===== src/rtl/counter_run_ctrl_if.sv =====
// Control strobes and status of the counter run controller.
// master drives the strobes and Limit; slave owns the count and status.
interface counter_run_ctrl_if #(
  parameter int WIDTH = 4
);
  logic             Start;
  logic             Stop;
  logic             Clear;
  logic             Mode;
  logic [WIDTH-1:0] Limit;
  logic [WIDTH-1:0] Q;
  logic             CntEn;
  logic             Busy;
  logic             Done;
  logic [1:0]       State;

  modport master (
    output Start, Stop, Clear, Mode, Limit,
    input  Q, CntEn, Busy, Done, State
  );

  modport slave (
    input  Start, Stop, Clear, Mode, Limit,
    output Q, CntEn, Busy, Done, State
  );
endinterface


===== src/rtl/counter_run_ctrl.sv =====
// Run controller for an enabled up-counter: start/pause/resume/clear, prescaled steps.
// Q advances DIV cycles after each step boundary; Done pulses the cycle after terminal count.
module counter_run_ctrl #(
  parameter int WIDTH = 4,
  parameter int DIV   = 4
) (
  input  logic               Clk,
  input  logic               RSTB,
  counter_run_ctrl_if.slave  bus
);

  typedef enum logic [1:0] {
    IDLE  = 2'b00,
    RUN   = 2'b01,
    PAUSE = 2'b10,
    DONE  = 2'b11
  } state_t;

  localparam logic [7:0] PRE_LAST = 8'(DIV - 1);

  state_t           state;
  logic [WIDTH-1:0] q;
  logic [WIDTH-1:0] lim;
  logic [7:0]       pre;
  logic             done;

  logic             step;
  logic [WIDTH:0]   q_inc;
  logic             at_term;

  assign step    = (state == RUN) && (pre == PRE_LAST) && !bus.Stop && !bus.Clear;
  assign q_inc   = {1'b0, q} + {{WIDTH{1'b0}}, 1'b1};
  // Compared one bit wider so a limit of all-ones never wraps Q through zero.
  assign at_term = (q_inc == {1'b0, lim});

  always_ff @(posedge Clk) begin
    if (!RSTB) begin
      state <= IDLE;
      q     <= '0;
      lim   <= '0;
      pre   <= '0;
      done  <= 1'b0;
    end else begin
      done <= 1'b0;
      if (bus.Clear) begin
        state <= IDLE;
        q     <= '0;
        pre   <= '0;
      end else begin
        case (state)
          IDLE, DONE: begin
            if (bus.Start) begin
              lim <= bus.Limit;
              q   <= '0;
              pre <= '0;
              if (bus.Limit == '0) begin
                state <= DONE;
                done  <= 1'b1;
              end else begin
                state <= RUN;
              end
            end
          end
          RUN: begin
            if (bus.Stop) begin
              state <= PAUSE;
            end else if (step) begin
              pre <= '0;
              if (at_term) begin
                done <= 1'b1;
                if (bus.Mode) begin
                  q <= '0;
                end else begin
                  q     <= lim;
                  state <= DONE;
                end
              end else begin
                q <= q_inc[WIDTH-1:0];
              end
            end else begin
              pre <= pre + 8'd1;
            end
          end
          PAUSE: begin
            // Prescaler is left untouched so the partial step resumes where it stopped.
            if (!bus.Stop && bus.Start) begin
              state <= RUN;
            end
          end
          default: state <= IDLE;
        endcase
      end
    end
  end

  assign bus.Q     = q;
  assign bus.CntEn = step;
  assign bus.Busy  = (state == RUN) || (state == PAUSE);
  assign bus.Done  = done;
  assign bus.State = state;

endmodule


===== src/flat_wrapper.sv =====
// flat-port wrapper written by rule: the top's interface ports become plain ports
module counter_run_ctrl_flat 
#(
  parameter int WIDTH = 4,
  parameter int DIV   = 4
)
  (Clk, RSTB, bus_Start, bus_Stop, bus_Clear, bus_Mode, bus_Limit, bus_Q, bus_CntEn, bus_Busy, bus_Done, bus_State);
  counter_run_ctrl_if #(.WIDTH(WIDTH)) bus_i ();
  input  logic Clk;
  input  logic RSTB;
  input wire logic [$bits(bus_i.Start)-1:0] bus_Start;
  input wire logic [$bits(bus_i.Stop)-1:0] bus_Stop;
  input wire logic [$bits(bus_i.Clear)-1:0] bus_Clear;
  input wire logic [$bits(bus_i.Mode)-1:0] bus_Mode;
  input wire logic [$bits(bus_i.Limit)-1:0] bus_Limit;
  output wire logic [$bits(bus_i.Q)-1:0] bus_Q;
  output wire logic [$bits(bus_i.CntEn)-1:0] bus_CntEn;
  output wire logic [$bits(bus_i.Busy)-1:0] bus_Busy;
  output wire logic [$bits(bus_i.Done)-1:0] bus_Done;
  output wire logic [$bits(bus_i.State)-1:0] bus_State;
  assign bus_i.Start = bus_Start;
  assign bus_i.Stop = bus_Stop;
  assign bus_i.Clear = bus_Clear;
  assign bus_i.Mode = bus_Mode;
  assign bus_i.Limit = bus_Limit;
  assign bus_Q = bus_i.Q;
  assign bus_CntEn = bus_i.CntEn;
  assign bus_Busy = bus_i.Busy;
  assign bus_Done = bus_i.Done;
  assign bus_State = bus_i.State;
  counter_run_ctrl #(.WIDTH(WIDTH), .DIV(DIV)) u_core (.Clk(Clk), .RSTB(RSTB), .bus(bus_i));
endmodule

===== config.mk =====
export PLATFORM = asap7
export DESIGN_NAME = counter_run_ctrl_flat
export DESIGN_NICKNAME = d
export VERILOG_FILES = /design/src/rtl/counter_run_ctrl_if.sv /design/src/rtl/counter_run_ctrl.sv /design/src/flat_wrapper.sv
export SDC_FILE = /design/constraint.sdc
export NUM_CORES = 1
export LEC_CHECK = 0
export BUFFER_PORTS_ARGS = -buffer_cell BUFx4_ASAP7_75t_R
export CAP_MARGIN = 25
export CORE_ASPECT_RATIO = 1.25
export CORE_MARGIN = 3
export CORE_UTILIZATION = 45
export CORNER = BC
export DETAILED_ROUTE_END_ITERATION = 8
export GPL_ROUTABILITY_DRIVEN = 0
export MAX_ROUTING_LAYER = M5
export PLACE_DENSITY = 0.66
export RECOVER_POWER = 100
export SLEW_MARGIN = 20
export SYNTH_ARGS = -nofsm -noshare
export SYNTH_HDL_FRONTEND = slang
export SYNTH_SLANG_ARGS = --single-unit

===== constraint.sdc =====
# times in ps, capacitances in fF
create_clock -name Clk -period 220 [get_ports Clk]
set_input_delay 44 -clock Clk [delete_from_list [all_inputs] [get_ports Clk]]
set_output_delay 44 -clock Clk [all_outputs]
set_load 1 [all_outputs]

After elaboration in Yosys (flattened, before gate mapping)
Cells that the tools add are included.
{ "classes": {"n_reduce_logical": 16, "n_bitwise": 2, "mux": 24, "n_addsub": 2, "eq_ne": 12} }
{ "ops": {"columns": ["operator", "n"], "rows": [
  ["2-to-1 mux 8 bit", 3],
  ["2-to-1 mux 4 bit", 5],
  ["one-hot mux 8 bit (2 select lines)", 1],
  ["2-to-1 mux 2 bit", 7],
  ["adder 8 x 1 -> 8 bit, second input constant", 1],
  ["== test 8 x 2 -> 1 bit, second input constant", 1],
  ["one-hot mux 4 bit (2 select lines)", 1],
  ["inequality test 2 bit, second input constant", 3],
  ["inequality test 3 bit, second input constant", 2],
  ["one-hot mux 2 bit (3 select lines)", 1],
  ["AND reduction 3 bit", 2],
  ["adder 4 x 1 -> 5 bit, second input constant", 1],
  ["== test 5 x 4 -> 1 bit", 1],
  ["2-to-1 mux 1 bit", 5],
  ["AND reduction 5 bit", 1],
  ["== test 2 bit, second input constant", 2],
  ["logical AND 1 bit", 4],
  ["zero test 4 bit", 1],
  ["AND reduction 4 bit", 1],
  ["OR reduction 2 bit", 2],
  ["inequality test 3 x 2 -> 1 bit, second input constant", 1],
  ["== test 2 x 1 -> 1 bit, second input constant", 1],
  ["zero test 1 bit", 2],
  ["zero test 2 bit", 1],
  ["other kinds (5)", 6]
]} }
{ "word_totals": {"input_bits": 10, "register_bits": 19, "wordCells": 61, "output_inout_bits": 9} }

Depth between registers and ports, before layout
{ "logic_depth": {"depth_word": 7, "depth_mapped": 7, "depth_no_buf": 6} }

Worst setup path after synthesis
OpenSTA, ideal clock, no wires.
{ "synth_timing": {"kind": "register to register", "startpoint": "register u_core.q[2], in the netlist u_core.bus.Q[2]", "endpoint": "register u_core.q[2], in the netlist u_core.bus.Q[2]", "path_buffers": 0, "setup_time_ps": 9.2, "setup_slack_ps": 35.2, "path_stages_with_launch": 7, "period_less_slack_ps": 184.8, "t_arrival_ps": 175.6, "required_ps": 210.8, "path_cell_list": "DFFHQNx1 NOR2x1 OR4x2 AO32x1 OR2x2 OR3x1 AO32x1"} }
{ "synth_via": {"elab_chain_cells": 6} }
{ "synth_lines": {"columns": ["element", "line", "rtl"], "rows": [
  ["start, declared", "counter_run_ctrl.sv:22", "logic [WIDTH-1:0] q;"],
  ["start signal, assigned", "counter_run_ctrl.sv:74", "q <= lim;"],
  ["start signal, assigned", "counter_run_ctrl.sv:78", "q <= q_inc[WIDTH-1:0];"],
  ["adder 4 x 1 -> 5 bit (*)", "counter_run_ctrl.sv:32", "assign q_inc = {1'b0, q} + {{WIDTH{1'b0}}, 1'b1};"],
  ["== test 5 x 4 -> 1 bit", "counter_run_ctrl.sv:34", "assign at_term = (q_inc == {1'b0, lim});"],
  ["2-to-1 mux 4 bit (*)", "counter_run_ctrl.sv:69", "if (at_term) begin"],
  ["2-to-1 mux 4 bit (*)", "counter_run_ctrl.sv:67", "end else if (step) begin"],
  ["2-to-1 mux 4 bit (*)", "counter_run_ctrl.sv:65", "if (bus.Stop) begin"],
  ["one-hot mux 4 bit (2 select lines) (*)", "counter_run_ctrl.sv:50", "case (state)"]
]} }
Mark *: on every way between the ends. The rest lies on a longest branch, timed or not. The select of a mux whose other input is x is not followed.
A chain may end at the register's enable or synchronous reset.

Worst setup path after layout
{ "layout_timing": {"startpoint": "register u_core.pre[7]", "endpoint": "output bus_CntEn"} }
{ "layout_via": {"elab_chain_cells": 4} }
{ "layout_lines": {"columns": ["element", "line", "rtl"], "rows": [
  ["start, declared", "counter_run_ctrl.sv:24", "logic [7:0] pre;"],
  ["start signal, assigned", "counter_run_ctrl.sv:81", "pre <= pre + 8'd1;"],
  ["== test 8 x 2 -> 1 bit", "counter_run_ctrl.sv:31", "assign step = (state == RUN) && (pre == PRE_LAST) && !bus.Stop && !bus.Clear;"],
  ["logical AND 1 bit (3 in series)", "counter_run_ctrl.sv:31", null],
  ["end, declared", "flat_wrapper.sv:17", "output wire logic [$bits(bus_i.CntEn)-1:0] bus_CntEn;"]
]} }
No other way between the ends.

==> run summary <==
DP HPWL - 309 um
clk_skew - 2.74 ps
run status - completed
max-cap violations - 0
Hold Path Origin - bus_Limit[2]
worst setup margin - 4.29 ps
Startpoint Class - flop
Fin Setup TNS - 0 ps
Power, Total - 0.000311 W
vias in the first global route - 1250
post-synthesis adder-cell area fraction - 0.754%
global-route wire length before repair - 593 um
die area - 150 sq um
FF-to-FF Start - u_core.bus.Q[0]$_SDFFE_PP0P_
clk sinks - 19
xor/xnor cell area share of the yosys netlist - 4.61%
CTS buffer count - 3
switching part of the total - 24.2%
worst r2r path cells - 6
Mapped Nets - 152
fin. max-slew vios - 0
simple-gate share of the synthesized area - 28.2%
post-synth top area share - 31.9%
syn avg cell area - 0.122 sq um
worst slew pin tran - 65.8 ps
vias post-DR - 1337
pin count of the biggest net entering global routing - 13
Clk Latency, worst-skew pair - 36 ps
Root Buffer - BUFx2
library cells used by synthesis - 33
CP Class - flop to primary output
Hold Vio Cnt, Final - 0
total grt overflow - 0
Total Wirelength - 384 um
routed vias/inst - 6.28
Fmax - 4640 MHz
Post-Syn Area - 17.4 sq um
RSZ-0062 raised after global routing - no
worst vdd ir - 7.34 mV
fillcell total - 227
Clock Path Buffers - 2
Period minus WS final - 216 ps
compound-gate portion of the synthesized area - 26.3%
Initial Util - 48.7%
Min-Delay Path Class - primary input to flop
Synth area leaders - DFFHQNx1 (32%), OA211x2 (8.7%), AND3x1 (5.5%)
most common cell after layout, fill and taps aside - BUFx4
sequential power share - 43.9%
fraction of layout cells with a size suffix above 1 - 44.8%
Slew HR - 79.4%
combinational share of power - 15.1%
# nets final - 176
largest family of logic cells by synthesized area - simple AND/OR/NAND/NOR gates
Pwr Density - 14600 nW/um^2
All-Layer GR Usage - 3.91%
Antenna Cells - 0
synth warn - 1
DRT antenna net count - 0
wire per inst - 1.80 um
area delta synth->final - 22.3%
CP endpoint kind - primary output
Clk pwr share - 41.0%
R2R Setup Slk - 20 ps
Sw Pwr - 0.0000752 W
DRT Pass-1 Iters - 2
clock-pin transition on the worst setup and hold timing paths - 29 ps
core outline area - 35.7 sq um
commonest cells after routing, fill and taps aside - BUFx4 (18), INVx1 (16), DFFHQNx1 (16), OA211x2 (13)
Hold Crit Depth - 2
post-synthesis cell count - 142
Worst EP arrival - 172 ps
r2r endpoint - u_core.bus.State[1]$_SDFFE_PP0P_
Hold Path End - u_core.lim[2]$_SDFFE_PN0P_
CP max FO - 3
static leakage - 14.1 nW
pre-CTS setup slack - 20.6 ps
final setup fails - 0
Layout Utilization - 59.6%
area leader, netlist - DFFHQNx1
Max H-tree Level - 1
1st-iter DRT viols - 23
die width - 11.6 um
Seq/Total Area, Yosys - 31.9%
CTS tree - done
cell area after layout - 21.3 sq um
Internal - 0.000236 W
Die Y - 13.0 um
Port Buffers - 18
Final Cycle Share - 98.1%
io pins - 19
register bit total from synthesis - 19
Core Rows - 24
Area after DPL - 20.3 sq um
DRC viols - 0
Worst Path Required - 176 ps
-- metal layers --
metal  vias up  track usage, %  wire length (um)
M1         545               -                 -
M4          17           0.918                18
M5           0            1.48                25
M3          48            6.30               194
M2         727            5.87               145
M6           0               -                 0
M7           -               -                 0
-- Yosys cell counts --
| library cell | count |
|---|---|
| AND5x1 | 1 |
| AOI211x1 | 1 |
| OR4x1 | 1 |
| BUFx3 | 1 |
| AND2x2 | 7 |
| AO32x1 | 3 |
| MAJx2 | 1 |
| AO21x2 | 2 |
| BUFx2 | 2 |
| OA211x2 | 13 |
| AOI21x1 | 1 |
| AO31x2 | 1 |
| INVx2 | 2 |
| AO221x1 | 1 |
| OA21x2 | 4 |
| INVx3 | 2 |
| OR2x2 | 5 |
| AND3x1 | 11 |
| NAND3x1 | 1 |
| AO21x1 | 7 |
| NOR3x1 | 1 |
| BUFx6f | 2 |
| DFFHQNx1 | 19 |
| NOR2x1 | 4 |
| XNOR2x2 | 3 |
| XOR2x2 | 2 |
| OR3x1 | 11 |
| INVx1 | 15 |
| OR4x2 | 1 |
| OR3x2 | 1 |
| OAI21x1 | 7 |
| NAND2x1 | 8 |
| AND4x2 | 1 |
-- cell families after synthesis --
logic type,count (synthesis)
AND/OR/NAND/NOR,53
buffers and inverters,24
AO/OA/AOI/OAI,40
adder cells (fa/ha/maj),1
flip-flops,19
XOR/XNOR,5
-- final cells by class --
class                      instances  area, sq um  area share [%]
inverter                          19        0.904            4.25
timing repair buffer              24         2.33            11.0
sequential                        19         5.58            26.3
tap                               48         1.40            6.58
clock buffer                       4        0.656            3.08
multi-input combinational         99         10.4            48.9
-- worst max-delay path by stage --
stage / cells after the start / from / to
floorplan: 6 / u_core.bus.Q[2]$_SDFFE_PP0P_ / u_core.bus.Q[2]$_SDFFE_PP0P_
global placement: 6 / u_core.bus.Q[0]$_SDFFE_PP0P_ / u_core.bus.State[1]$_SDFFE_PP0P_
detailed placement: 6 / u_core.bus.Q[0]$_SDFFE_PP0P_ / u_core.bus.State[1]$_SDFFE_PP0P_
CTS: 3 / u_core.bus.State[1]$_SDFFE_PP0P_ / bus_CntEn
global route: 4 / u_core.pre[1]$_SDFFE_PP0P_ / bus_CntEn
finish: 4 / u_core.pre[7]$_SDFFE_PP0P_ / bus_CntEn
-- through the flow --
step | hold slack (ps) | cells
6_report | 32.4 | 213
5_1_grt | 29.6 | 213
4_1_cts | 31.4 | 209
3_5_place_dp | 47.5 | 205
3_3_place_gp | 47.1 | 205
2_1_floorplan | 45.6 | 142
-- critical path, stage by stage (launching register included) --
cell	delay, ps
DFFHQNx1	49
AND3x1	21
AND4x2	28
AND2x2	18
BUFx4	18
-- state kept, by name (all words and copies together) (netlist names) --
register / cells
u_core.bus.Q: 4
u_core.lim: 4
u_core.bus.State: 2
u_core.pre: 8
u_core.bus.Done: 1
-- power by group through the flow --
stage / Clock (W) / Combinational (W) / Sequential, W
after floorplan: 0 / 0.0000346 / 0.000141
after global placement: 0 / 0.0000458 / 0.000142
after detailed placement: 0 / 0.0000460 / 0.000142
after CTS: 0.000128 / 0.0000462 / 0.000137
after global routing: 0.000131 / 0.0000488 / 0.000137
final: 0.000128 / 0.0000470 / 0.000136
-- repair_timing --
action | CTS | global route
resized for setup | 1 | 2
endpoints found under the setup margin | 1 | 1
setup buffers | 0 | 4
hold buffers | 0 | 0
cloned | 0 | 0
(Power assumes the default switching activity.)
